### src/rtl/led7_scan_capture.sv
// led7_scan_capture
//   Watches a multiplexed, active-low 7-segment display bus and recovers the hex value
//   shown on each digit. The bus is double-flop synchronised, must hold unchanged for
//   STABLE_CYC consecutive comparisons, and is then decoded once into the selected
//   digit's register set.
//
// Ports
//   clk_i          system clock, rising edge
//   rst_ni         synchronous active-low reset
//   seg_i          segment lines {g,f,e,d,c,b,a}, 0 = lit
//   dig_sel_n_i    per-digit enables, active-low, expected one-hot-low
//   digits_o       recovered values, digit i at [4i+3:4i]
//   digit_on_o     1 = digit shows a glyph, 0 = blank
//   digit_err_o    1 = last committed pattern was not a legal glyph
//   upd_valid_o    1-cycle pulse, a digit register was written
//   upd_idx_o      index of the digit written with upd_valid_o
//   bus_err_o      1-cycle pulse, a stable sample had more than one enable low
module led7_scan_capture #(
    parameter int unsigned NUM_DIGITS = 4,
    parameter int unsigned STABLE_CYC = 4
) (
    input  logic                    clk_i,
    input  logic                    rst_ni,
    input  logic [6:0]              seg_i,
    input  logic [NUM_DIGITS-1:0]   dig_sel_n_i,
    output logic [4*NUM_DIGITS-1:0] digits_o,
    output logic [NUM_DIGITS-1:0]   digit_on_o,
    output logic [NUM_DIGITS-1:0]   digit_err_o,
    output logic                    upd_valid_o,
    output logic [2:0]              upd_idx_o,
    output logic                    bus_err_o
);

    localparam int unsigned BusW = 7 + NUM_DIGITS;
    localparam int unsigned CntW = $clog2(STABLE_CYC + 1);

    logic [BusW-1:0] s1_q, s2_q, s2_prev_q;
    // Shift register marking how far post-reset samples have travelled down the
    // s1 -> s2 -> s2_prev chain; counting waits until the comparison sees only them.
    logic [2:0]      prime_q, prime_d;
    logic [CntW-1:0] cnt_q, cnt_d;

    logic [NUM_DIGITS-1:0][3:0] digits_q, digits_d;
    logic [NUM_DIGITS-1:0]      on_q, on_d;
    logic [NUM_DIGITS-1:0]      err_q, err_d;
    logic                       upd_valid_q, upd_valid_d;
    logic [2:0]                 upd_idx_q, upd_idx_d;
    logic                       bus_err_q, bus_err_d;

    logic [6:0]            seg_s2;
    logic [NUM_DIGITS-1:0] sel_s2;
    logic                  same;
    logic                  commit;
    logic                  glyph_ok;
    logic [3:0]            glyph_val;
    logic [3:0]            low_cnt;
    logic [2:0]            low_idx;

    assign seg_s2 = s2_q[BusW-1 -: 7];
    assign sel_s2 = s2_q[NUM_DIGITS-1:0];

    // Stability counter; commit fires on the single STABLE_CYC-1 -> STABLE_CYC step.
    always_comb begin
        same    = (s2_q == s2_prev_q);
        prime_d = {prime_q[1:0], 1'b1};
        cnt_d   = cnt_q;
        if (!prime_q[2] || !same) begin
            cnt_d = '0;
        end else if (cnt_q < CntW'(STABLE_CYC)) begin
            cnt_d = cnt_q + CntW'(1);
        end
        commit = prime_q[2] && same && (cnt_q == CntW'(STABLE_CYC - 1));
    end

    // Segment pattern back to hex value.
    always_comb begin
        glyph_ok  = 1'b1;
        glyph_val = 4'h0;
        case (seg_s2)
            7'h40:   glyph_val = 4'h0;
            7'h79:   glyph_val = 4'h1;
            7'h24:   glyph_val = 4'h2;
            7'h30:   glyph_val = 4'h3;
            7'h19:   glyph_val = 4'h4;
            7'h12:   glyph_val = 4'h5;
            7'h02:   glyph_val = 4'h6;
            7'h78:   glyph_val = 4'h7;
            7'h00:   glyph_val = 4'h8;
            7'h10:   glyph_val = 4'h9;
            7'h08:   glyph_val = 4'hA;
            7'h03:   glyph_val = 4'hB;
            7'h46:   glyph_val = 4'hC;
            7'h21:   glyph_val = 4'hD;
            7'h06:   glyph_val = 4'hE;
            7'h0E:   glyph_val = 4'hF;
            default: glyph_ok  = 1'b0;
        endcase
    end

    // Count active enables; low_idx is only meaningful when exactly one is low.
    always_comb begin
        low_cnt = '0;
        low_idx = '0;
        for (int unsigned i = 0; i < NUM_DIGITS; i++) begin
            if (!sel_s2[i]) begin
                low_cnt = low_cnt + 4'd1;
                low_idx = 3'(i);
            end
        end
    end

    always_comb begin
        digits_d    = digits_q;
        on_d        = on_q;
        err_d       = err_q;
        upd_valid_d = 1'b0;
        upd_idx_d   = upd_idx_q;
        bus_err_d   = 1'b0;
        if (commit) begin
            if (low_cnt == 4'd1) begin
                upd_valid_d = 1'b1;
                upd_idx_d   = low_idx;
                for (int unsigned i = 0; i < NUM_DIGITS; i++) begin
                    if (!sel_s2[i]) begin
                        if (seg_s2 == 7'h7F) begin
                            // Blank: value keeps its previous contents.
                            on_d[i]  = 1'b0;
                            err_d[i] = 1'b0;
                        end else begin
                            on_d[i]     = 1'b1;
                            err_d[i]    = !glyph_ok;
                            digits_d[i] = glyph_val;
                        end
                    end
                end
            end else if (low_cnt > 4'd1) begin
                bus_err_d = 1'b1;
            end
        end
    end

    always_ff @(posedge clk_i) begin
        if (!rst_ni) begin
            s1_q        <= '1;
            s2_q        <= '1;
            s2_prev_q   <= '1;
            prime_q     <= '0;
            cnt_q       <= '0;
            digits_q    <= '0;
            on_q        <= '0;
            err_q       <= '0;
            upd_valid_q <= 1'b0;
            upd_idx_q   <= '0;
            bus_err_q   <= 1'b0;
        end else begin
            s1_q        <= {seg_i, dig_sel_n_i};
            s2_q        <= s1_q;
            s2_prev_q   <= s2_q;
            prime_q     <= prime_d;
            cnt_q       <= cnt_d;
            digits_q    <= digits_d;
            on_q        <= on_d;
            err_q       <= err_d;
            upd_valid_q <= upd_valid_d;
            upd_idx_q   <= upd_idx_d;
            bus_err_q   <= bus_err_d;
        end
    end

    assign digits_o    = digits_q;
    assign digit_on_o  = on_q;
    assign digit_err_o = err_q;
    assign upd_valid_o = upd_valid_q;
    assign upd_idx_o   = upd_idx_q;
    assign bus_err_o   = bus_err_q;

endmodule
### config.mk
export PLATFORM = ihp-sg13g2
export DESIGN_NAME = led7_scan_capture
export DESIGN_NICKNAME = d
export VERILOG_FILES = /design/src/rtl/led7_scan_capture.sv
export SDC_FILE = /design/constraint.sdc
export NUM_CORES = 1
export LEC_CHECK = 0
export BUFFER_PORTS_ARGS = -buffer_cell sg13g2_buf_2
export CAP_MARGIN = 20
export CORE_UTILIZATION = 30
export CTS_CLUSTER_SIZE = 7
export DETAILED_ROUTE_END_ITERATION = 10
export PLACE_DENSITY = 0.5
export SYNTH_ARGS = -nofsm -noshare
export SYNTH_HDL_FRONTEND = slang
export SYNTH_SLANG_ARGS = --single-unit
### constraint.sdc
create_clock -name clk_i -period 3.6 [get_ports clk_i]
set_input_delay 0.54 -clock clk_i [delete_from_list [all_inputs] [get_ports clk_i]]
set_output_delay 0.54 -clock clk_i [all_outputs]
set_load 0.01 [all_outputs]
Yosys cells after proc, flatten, opt, wreduce, memory -nomap -nowiden --
Index checks and enable logic that the tools add are counted.
Operators by class: add/subtract/negate cells 4, multipliers 0, divide/modulo/power cells 0, order comparisons 2, equal/unequal tests 19, shift operators 0, mux-type cells 14, bitwise operators 7, reduce and logical (&&, ||, !) cells 20
Operator list (number):
- case mux 4 bit (15 select lines) | 1
- == test 7 bit, second input constant | 5
- == test 7 x 5 -> 1 bit, second input constant | 3
- == test 7 x 6 -> 1 bit, second input constant | 3
- AND reduction 4 bit | 4
- OR reduction 16 bit | 1
- == test 7 x 2 -> 1 bit, second input constant | 2
- == test 7 x 4 -> 1 bit, second input constant | 2
- adder 4 x 1 -> 4 bit, second input constant | 3
- two-way mux 4 bit | 3
- AND reduction 3 bit | 4
- == test 11 bit | 1
- two-way mux 1 bit | 8
- == test 7 x 3 -> 1 bit, second input constant | 1
- logical NOT 7 bit | 1
- inverter 1 bit | 7
- two-way mux 3 bit | 2
- == test 4 x 1 -> 1 bit, second input constant | 1
- > comparator 4 x 1 -> 1 bit, second input constant | 1
- AND reduction 2 bit | 2
- adder 3 x 1 -> 3 bit, second input constant | 1
- == test 3 x 2 -> 1 bit, second input constant | 1
- logical NOT 1 bit | 3
- < comparator 3 bit, second input constant | 1
- other kinds (4) | 5
Word-level totals: bits in registers 68, latch bits 0, bits in writable memories 0, memory bits (read-only) 0, input port bits 13, output and inout bits 29, logic and storage cells 87, memories kept 0

Depth between registers and ports, before layout --
Gate-level depths: netlist of the first run.
depth in word-level cells 9, mapped depth 8, mapped depth without buffers 6

Worst setup path after synthesis of the first run --
Ideal clock, no wire load.
path type in2reg, start point input rst_ni, end point register err_q[0] (netlist: digit_err_o[0]), library setup time 0.128 ns, arrival time 1.148 ns, data required time 3.472 ns, path slack 2.324 ns, stages on the path 6, path through buf_1 > inv_1 > nor2_2 > o21ai_1 > or4_2 > o21ai_1
RTL lines:
- from (decl) | line 23 | input logic rst_ni,
- to (signal assigned) | line 163 | err_q <= err_d;
- to (decl) | line 45 | logic [NUM_DIGITS-1:0] err_q, err_d;

Worst setup path in the final report of the first run --
start point register s2_q[0], end point register on_q[1] (netlist: digit_on_o[1])
On the way: cells in the longest elaborated chain, start to end 9, elaborated cells on any way between the ends 12, classes of those cells 3 x add/sub; 2 x eq/ne; 4 x mux; 3 x reduce/logical
Ends and longest elaborated chain:
- from (decl) | line 37 | logic [BusW-1:0] s1_q, s2_q, s2_prev_q;
- from (signal assigned) | line 157 | s2_q <= s1_q;
- two-way mux 1 bit | line 105 | if (!sel_s2[i]) begin
- adder 4 x 1 -> 4 bit | line 106 | low_cnt = low_cnt + 4'd1;
- two-way mux 4 bit | line 105
- adder 4 x 1 -> 4 bit | line 106
- two-way mux 4 bit | line 105
- adder 4 x 1 -> 4 bit | line 106
- two-way mux 4 bit | line 105
- == test 4 x 1 -> 1 bit | line 120 | if (low_cnt == 4'd1) begin
- AND reduction 3 bit (no line) *
- to (signal assigned) | line 162 | on_q <= on_d;
- to (decl) | line 44 | logic [NUM_DIGITS-1:0] on_q, on_d;
Mark *: on every way between the ends. The rest lies on a longest branch, timed or not. A chain may end at the register's enable or synchronous reset.

==> summary.md, run 1 <==
| Metric | Value |
|---|---|
| Die Area | 29600 um^2 |
| Share of layout cells above drive strength 1 | 15.8% |
| Vias/cell | 5.12 |
| Htree depth | 4 |
| Status | finished with violations |
| Simple-Gate Fraction of Synth Area | 23.9% |
| DR WL Metal4 | 123 um |
| Max-cap violations | 0 |
| Hold Path Stages | 1 |
| Total gr overflow | 0 |
| TritonCTS Sinks | 67 |
| Detail Placement HPWL | 7.59 mm |
| WL per Instance | 22.4 um |
| Failing checks | max-fanout violations |
| Crit path kind | reg2reg |
| CTS Buf Count | 17 |
| Worst-path clk slew | 0.03 ns |
| Metal3 wire len | 4.45 mm |
| Clock Skew | 0.00972 ns |
| Worst hold start | s1_q[4] |
| Pre-CTS WS | 1.89 ns |
| CTS tree | done |
| Die W | 172 um |
| Worst reg2reg path depth | 8 |
| Initial core utilization | 31.1% |
| Vias post-DR | 2264 |
| Pwr dens | 235 nW/um^2 |
| Fin util | 38.0% |
| Critical Path RT | 3.78 ns |
| Synth cell types | 34 |
| CP Capture Type | flip-flop |
| Setup TNS | 0 ns |
| Vias in the first global route | 2380 |
| Post-CTS setup buffer count | 0 |
| ANT nets after route | 0 |
| Mapped Area | 5640 um^2 |
| Mux cell area share after synthesis | 0% |
| Period utilisation layout | 47.3% |
| Clock tree buffer depth | 2 |
| Fillers | 1167 |
| DRC violations left | 0 |
| Ports | 42 |
| Pins over their fanout limit | 1 |
| Count of input and output buffers | 40 |
| Crit path arrival time | 1.89 ns |
| Slew @ Worst Pin | 0.296 ns |
| Largest fanout on the critical path | 8 |
| Final WL | 9.92 mm |
| XOR/XNOR Fraction of Synth Area | 3.60% |
| Post-synth top flop | dfrbpq_1 |
| Routability congestion estimate | 0.464 |
| Combinational family with the most area after synthesis | simple AND/OR/NAND/NOR gates |
| Layout area overhead | 22.0% |
| Fin. max-slew vios | 0 |
| Post-Syn Instances | 305 |
| Nets | 444 |
| Tot GR Track Use | 4.90% |
| Worst Setup SP | s2_q[0] |
| Die Height | 172 um |
| Latest clock arrival within the worst-skew pair | 0.33 ns |
| Post-cts sizing count | 0 |
| Pre-antenna DRT Iters | 4 |
| 1st-iter DRT viols | 96 |
| Min-delay worst type | reg2reg |
| Final Hold Vio Count | 0 |
| CP startpoint kind | flip-flop |
| Wl on Metal2 | 5.35 mm |
| Fmax | 587 MHz |
| Commonest cells after routing, fill and taps aside | dfrbpq_1, tiehi, buf_2 |
| Hold buffers post-CTS | 0 |
| Tapcells | 0 |
| Relative slew slack | 88.2% |
| RR Startpoint | s2_q[0] |
| Fin crit period | 1.70 ns |
| WHS | 0.264 ns |
| RSZ-0062 raised after global routing | no |
| Initial antenna violation count | 0 |
| Core Rows | 35 |
| Antenna diode count | 0 |
| Ys Warns | 1 |
| Final setup fails | 0 |
| Core ar. | 18100 um^2 |
| Sequential area share after synthesis | 58.2% |
| Largest net degree at the start of global routing | 17 |
| Root Buffer | buf_4 |
| Leakage power | 728 nW |
| Post-synthesis compound-gate area fraction | 8.91% |
| Global-route wire length before repair | 15.9 mm |
| PnR worst setup slack | 1.90 ns |
| Peak VDD IR | 3.54 mV |
| Seq cells post-synth | 67 |
| Mapped Avg Cell Area | 18.5 um^2 |
area by class of cell:
type	instances	area [um^2]	share of cell area (%)
sequential	67	3280	47.7
tie	68	494	7.18
timing repair buffer	62	523	7.60
multi-input combinational	204	2050	29.9
inverter	11	61.7	0.897
clock inverter	13	70.8	1.03
clock buffer	17	392	5.70
critical path: stages, from the launching register on:
cell      delay, ns
dfrbpq_1       0.30
xnor2_1        0.14
nand4_1        0.13
or3_1          0.27
buf_1          0.16
nor2_2         0.11
buf_1          0.18
nand2b_1       0.11
a221oi_1       0.17
worst paths after layout:
| check | slack, ns | end |
|---|---|---|
| min reg2reg | 0.26 | s2_q[4] |
| max reg2reg | 1.90 | digit_on_o[1] |
| min | 0.26 | s2_q[4] |
| max | 1.90 | digit_on_o[1] |
logic make-up after synthesis:
family | after synthesis
AO/OA/AOI/OAI | 51
XOR/XNOR | 14
buffers and inverters | 32
flip-flops | 67
other | 2
AND/OR/NAND/NOR | 139
layer usage:
layer	global-route usage (%)	part of all wire [%]
Metal5	0	0
Metal4	0.153	1.2
Metal3	7.97	45
Metal2	11.9	54
cells in the mapped netlist (2+ instances only):
| cell type | count | share of area [%] |
|---|---|---|
| dfrbpq_1 | 67 | 58 |
| nor2_1 | 21 | 2.7 |
| buf_2 | 5 | 0.80 |
| nand3b_1 | 3 | 0.68 |
| or2_1 | 5 | 0.80 |
| buf_1 | 11 | 1.4 |
| buf_8 | 3 | 1.3 |
| a21o_1 | 3 | 0.68 |
| nor4_2 | 5 | 1.9 |
| buf_4 | 2 | 0.51 |
| nor3_1 | 8 | 1.3 |
| nand2_1 | 12 | 1.5 |
| nand2b_1 | 37 | 6.0 |
| a21oi_1 | 12 | 1.9 |
| nor2b_1 | 4 | 0.64 |
| nor4_1 | 6 | 1.2 |
| o21ai_1 | 30 | 4.8 |
| nor2_2 | 2 | 0.39 |
| nand4_1 | 3 | 0.58 |
| xor2_1 | 2 | 0.51 |
| or4_2 | 4 | 1.2 |
| a221oi_1 | 5 | 1.3 |
| or4_1 | 2 | 0.51 |
| xnor2_1 | 12 | 3.1 |
| nand3_1 | 14 | 2.3 |
| and2_1 | 10 | 1.6 |
| inv_1 | 10 | 0.97 |
sequential cells by signal, indices dropped and copies added, names as in the netlist:
register	count
s1_q	11
digit_on_o	4
s2_q	11
s2_prev_q	11
digits_o	16
prime_q	3
digit_err_o	4
upd_valid_o	1
bus_err_o	1
upd_idx_o	2
cnt_q	3
per-stage QoR:
step	power (mW)	cells	instance area [um^2]
after floorplan	1.05	371	6120
after global placement	1.06	412	6410
after detailed placement	1.06	412	6410
after CTS	1.63	442	6880
after global routing	1.68	442	6880
final	1.62	442	6880
where the power goes:
group / total [mW] / internal, mW / switching, mW
combinational: 0.0591 / 0.0223 / 0.0368
clock: 0.564 / 0.345 / 0.218
sequential: 0.992 / 0.985 / 0.00734
Note: power is estimated with default switching activity, not from simulation.
==> run 2: changes to the inputs <==
--- a/config.mk
+++ b/config.mk
@@ -5,6 +5,7 @@
 export SDC_FILE = /design/constraint.sdc
 export NUM_CORES = 1
 export LEC_CHECK = 0
+export ABC_AREA = 1
 export BUFFER_PORTS_ARGS = -buffer_cell sg13g2_buf_2
 export CAP_MARGIN = 20
 export CORE_UTILIZATION = 30
==> constraint.sdc (replaced) <==
create_clock -name clk_i -period 1.7 [get_ports clk_i]
set_input_delay 0.255 -clock clk_i [delete_from_list [all_inputs] [get_ports clk_i]]
set_output_delay 0.255 -clock clk_i [all_outputs]
set_load 0.01 [all_outputs]
==> summary.md, run 2 <==
| Metric | Value |
|---|---|
| Status | finished with violations |
| Failing checks | max-fanout violations |
| Routability congestion estimate | 0.472 |
| Peak VDD IR | 8.83 mV |
| Worst hold start | seg_i[5] |
| Final Hold Vio Count | 0 |
| Crit path kind | reg2reg |
| Synth cell types | 26 |
| Htree depth | 4 |
| Mapped Area | 5650 um^2 |
| Setup TNS | 0 ns |
| Die Area | 29600 um^2 |
| Leakage power | 721 nW |
| Pre-antenna DRT Iters | 4 |
| Core ar. | 18100 um^2 |
| Commonest cells in the synthesized netlist | nand2_1, dfrbpq_1, nand2b_1 |
| DRC violations left | 0 |
| Nets | 487 |
| Tapcells | 0 |
| Pwr dens | 490 nW/um^2 |
| Fmax | 666 MHz |
| Pre-CTS WS | 0.216 ns |
| Clock tree buffer depth | 2 |
| Mapped Avg Cell Area | 16.6 um^2 |
| Latest clock arrival within the worst-skew pair | 0.34 ns |
| Most common cell type on the critical path | nand2_2 |
| Combinational share of power | 3.7% |
| RSZ-0062 raised after global routing | no |
| ANT nets after route | 0 |
| Total gr overflow | 0 |
| CP startpoint kind | flip-flop |
| Initial antenna violation count | 0 |
| Switching Power | 0.561 mW |
| CP Capture Type | flip-flop |
| Die Height | 172 um |
| Seq pwr share | 61.3% |
| Vias in the first global route | 2533 |
| Commonest cells after routing, fill and taps aside | nand2_1, dfrbpq_1, tiehi |
| Post-cts sizing count | 0 |
| Worst-path clk slew | 0.03 ns |
| Critical Path RT | 1.92 ns |
| Count of input and output buffers | 40 |
| Share of layout cells above drive strength 1 | 17.3% |
| Largest register FFs | 16 |
| PnR worst setup slack | 0.198 ns |
| Largest net degree at the start of global routing | 17 |
| Most common cell after layout, fill and taps aside | nand2_1 |
| 1st-iter DRT viols | 50 |
| Hold buffers post-CTS | 0 |
| Final setup fails | 0 |
| Worst Path Buf+Inv | 0 |
| Worst R2R End | digits_o[6] |
| Ys Warns | 1 |
| Post-CTS setup buffer count | 0 |
| Die W | 172 um |
| Worst hold endpoint | s1_q[9] |
| Min-delay worst type | in2reg |
| Yosys top cell by area | dfrbpq_1 |
| Core Rows | 35 |
| Largest stage delay, worst path | 0.26 ns |
| Vias post-DR | 2395 |
| Detail Placement HPWL | 7.35 mm |
| Root Buffer | buf_4 |
| Initial core utilization | 31.2% |
| Int Power | 2.86 mW |
| Max-cap violations | 0 |
| Layout area overhead | 23.8% |
| Relative slew slack | 84.5% |
| FF-to-FF setup slack | 0.20 ns |
| Largest fanout on the critical path | 8 |
| Post-Syn Instances | 341 |
| TritonCTS Sinks | 67 |
| Clock power share | 35.0% |
| Sequential area share after synthesis | 58.1% |
| Crit path arrival time | 1.72 ns |
| Post-synth top flop | dfrbpq_1 |
| CTS Buf Count | 17 |
| Seq cells post-synth | 67 |
| Fin. max-slew vios | 0 |
| Worst reg2reg path depth | 10 |
| Vias/cell | 4.94 |
| Fin crit period | 1.50 ns |
| RR Startpoint | s2_q[1] |
| Yosys top cell area share | 58.1% |
| Ports | 42 |
| Global-route wire length before repair | 15.7 mm |
| Final WL | 9.58 mm |
| Worst Setup SP | s2_q[1] |
| Tot GR Track Use | 4.81% |
| CP delay by family, top | simple AND/OR/NAND/NOR gates |
| CTS tree | done |
| CP Cell Sequence | xnor2_1, nand2_2, nand2_2, nand3_1, nor2_1, nand2_2, nor2b_2, nand2_2, nand2b_1, nor2b_2 |
| Hold Path Stages | 2 |
| Most frequent cell after synthesis | nand2_1 |
| Antenna diode count | 0 |
| Slew @ Worst Pin | 0.387 ns |
| Period utilisation layout | 88.3% |
| Sw Share | 16.4% |
| Clock Skew | 0.00633 ns |
| Max stage delay cell, worst path | dfrbpq_1 |
| Largest cells by area after synthesis | dfrbpq_1, nand2_1, nand2b_1 |
| Pins over their fanout limit | 1 |
| WL per Instance | 19.8 um |
## run 2: layout make-up
type / count / area (um^2)
Clock buffer: 17 / 392
Timing Repair Buffer: 58 / 494
Inverter: 22 / 132
Fill cell: 1187 / 11100
Sequential cell: 67 / 3280
Multi-Input combinational cell: 240 / 2120
Tie cell: 68 / 494
Clock inverter: 13 / 70.8
## run 2: through the flow
step | cells | power [mW] | hold WS, ns | instance area (um^2) | utilization, %
5_1_grt | 485 | 3.56 | 0.0512 | 6990 | 38.6
3_5_place_dp | 455 | 2.24 | 0.248 | 6530 | 36.1
2_1_floorplan | 407 | 2.21 | 0.241 | 6130 | -
6_report | 485 | 3.42 | 0.0784 | 6990 | 38.6
4_1_cts | 485 | 3.46 | 0.0611 | 6990 | 38.6
3_3_place_gp | 455 | 2.24 | 0.244 | 6530 | 36.1
## run 2: how the worst max path moves through the flow
| stage | to | cells past startpoint |
|---|---|---|
| 2_1_floorplan | digits_o[4] | 11 |
| 3_3_place_gp | digits_o[6] | 10 |
| 3_5_place_dp | digits_o[6] | 10 |
| 4_1_cts | digits_o[10] | 10 |
| 5_1_grt | digits_o[11] | 11 |
| 6_report | digits_o[6] | 10 |
## run 2: routing by layer
layer | GRT usage, % | wire [um]
Metal2 | 11.2 | 5000
Metal5 | 0 | 0
Metal4 | 0.0153 | 87
Metal3 | 8.28 | 4500
## run 2: cells by family (layout without fill, tap and decap cells)
family          after synthesis  in the layout  synth area share [%]
buf+inv                      32            110                  3.98
compound gates               18             18                  2.96
other cells                   2             68                 0.257
xor+xnor                      6              6                  1.54
simple gates                216            216                  33.1
flops                        67             67                  58.1
## run 2: power by group through the flow
stage,Combinational [mW],Clock [mW],Sequential (mW)
floorplan,0.0912,0,2.11
global placement,0.124,0,2.12
detailed placement,0.124,0,2.12
CTS,0.125,1.24,2.10
global route,0.146,1.31,2.10
finish,0.125,1.20,2.10
==> run 3: changes to the inputs <==
==> constraint.sdc (replaced) <==
create_clock -name clk_i -period 1.4 [get_ports clk_i]
set_input_delay 0.21 -clock clk_i [delete_from_list [all_inputs] [get_ports clk_i]]
set_output_delay 0.21 -clock clk_i [all_outputs]
set_load 0.01 [all_outputs]
==> summary.md, run 3 (synthesized netlist as in run 2, its figures left out) <==
| Metric | Value |
|---|---|
| Status | finished with violations |
| Failing checks | max-fanout violations |
| Power Total | 4.19 mW |
| Vias/cell | 4.74 |
| Largest stage delay, worst path | 0.22 ns |
| Antenna diode count | 0 |
| CP Capture Type | flip-flop |
| CTS Buf Count | 17 |
| CP Cell Sequence | xnor2_1, buf_1, xnor2_1, nor2_1, nor2_2, nand2_2, buf_4, nor2b_2, nand2_2, nand2b_1, nor2b_2 |
| Count of input and output buffers | 40 |
| Relative slew slack | 92.2% |
| WL per Instance | 18.9 um |
| DRC violations left | 0 |
| Crit path arrival time | 1.56 ns |
| Placed cell count | 470 |
| Pins over their fanout limit | 1 |
| Tot GR Track Use | 4.75% |
| Commonest cells after routing, fill and taps aside | tiehi, nand2_1, dfrbpq_1 |
| Fillers | 1180 |
| Peak VDD IR | 29.5 mV |
| Global-route wire length before repair | 15.6 mm |
| RSZ-0062 raised after global routing | yes |
| Clock Skew | 0.00666 ns |
| Hold buffers post-CTS | 0 |
| Core Rows | 35 |
| Worst reg2reg path depth | 11 |
| Total gr overflow | 0 |
| Largest fanout on the critical path | 6 |
| Worst Path Buf+Inv | 2 |
| Nets | 523 |
| Crit path kind | reg2reg |
| Period utilisation layout | 96.1% |
| Die Area | 29600 um^2 |
| Share of layout cells above drive strength 1 | 22.3% |
| Ports | 42 |
| CP delay by family, top | simple AND/OR/NAND/NOR gates |
| Htree depth | 4 |
| Tapcells | 0 |
| Fmax | 743 MHz |
| Pre-antenna DRT Iters | 4 |
| CTS tree | done |
| Vias post-DR | 2471 |
| Slew @ Worst Pin | 0.196 ns |
| Max stage delay cell, worst path | dfrbpq_2 |
| Latest clock arrival within the worst-skew pair | 0.33 ns |
| CP startpoint kind | flip-flop |
| Critical Path RT | 1.61 ns |
| PnR worst setup slack | 0.0539 ns |
| Pwr dens | 566 nW/um^2 |
| Final setup fails | 0 |
| Detail Placement HPWL | 7.44 mm |
| Final WL | 9.84 mm |
| Core ar. | 18100 um^2 |
| Final Hold Vio Count | 0 |
| Clock tree buffer depth | 2 |
| Die Height | 172 um |
| Multi-input gate area in the final layout | 2180 um^2 |
| WHS | 0.0383 ns |
| Initial antenna violation count | 0 |
| Routability congestion estimate | 0.477 |
| Layout area overhead | 31.0% |
| 1st-iter DRT viols | 93 |
| Fin. max-slew vios | 0 |
| Largest net degree at the start of global routing | 17 |
| Vias in the first global route | 2598 |
| Root Buffer | buf_4 |
| Max-cap violations | 0 |
| Fin crit period | 1.35 ns |
| Worst-path clk slew | 0.03 ns |
| Fin cells | 521 |
| Initial core utilization | 31.2% |
| TritonCTS Sinks | 67 |
| Min-delay worst type | in2reg |
| Post-route design area | 7400 um^2 |
| Leakage power | 698 nW |
| Reg area | 3290 um^2 |
| Post-DP Area | 6640 um^2 |
| Pre-CTS WS | -0.0472 ns |
| Most common cell after layout, fill and taps aside | tiehi |
| ANT nets after route | 0 |
| Die W | 172 um |
| Largest register FFs | 16 |
| Stages on worst setup path | 11 |
| Hold Path Stages | 2 |
==> run 3: metrics by stage <==
step                      TNS, ns  util (%)
final                           0      40.9
after global routing       -0.648      40.9
after CTS                       0      39.4
after detailed placement   -0.198      36.7
after global placement    -0.0145      36.7
after floorplan                 0         -
==> run 3: routing by layer <==
layer	track usage, %	up-vias	wire (um)
Metal5	0	-	0
Metal4	0	0	59
Metal3	8.30	14	4520
Metal2	10.9	1048	5260
Metal1	-	1409	-
==> run 3: area by class of cell <==
cell class / instances / area share, %
inverters: 22 / 1.79
tie cells: 68 / 6.67
clock buffers: 17 / 5.30
clock inverters: 13 / 0.957
multi-input cells: 240 / 29.5
flip-flops and latches: 67 / 44.5
repair buffers: 94 / 11.2
==> run 3: power by group <==
part,internal (mW),switching [mW]
sequential,2.54,0.0140
clock,0.888,0.574
combinational,0.0720,0.104
==> run 3: path summary, 6_finish.rpt <==
path                    from     endpoint  slack [ns]
setup / recovery     s2_q[0]  digits_o[9]        0.05
hold / removal      seg_i[1]      s1_q[5]        0.04
setup reg to reg     s2_q[0]  digits_o[9]        0.05
hold reg to reg   prime_q[0]   prime_q[1]        0.26
==> run 3: what timing repair did <==
item / CTS / global route
setup endpoints to repair: 12 / 25
endpoints found under the hold margin: 0 / 0
pin swaps: 1 / 13
gates resized for setup: 3 / 27
setup buffers: 2 / 20
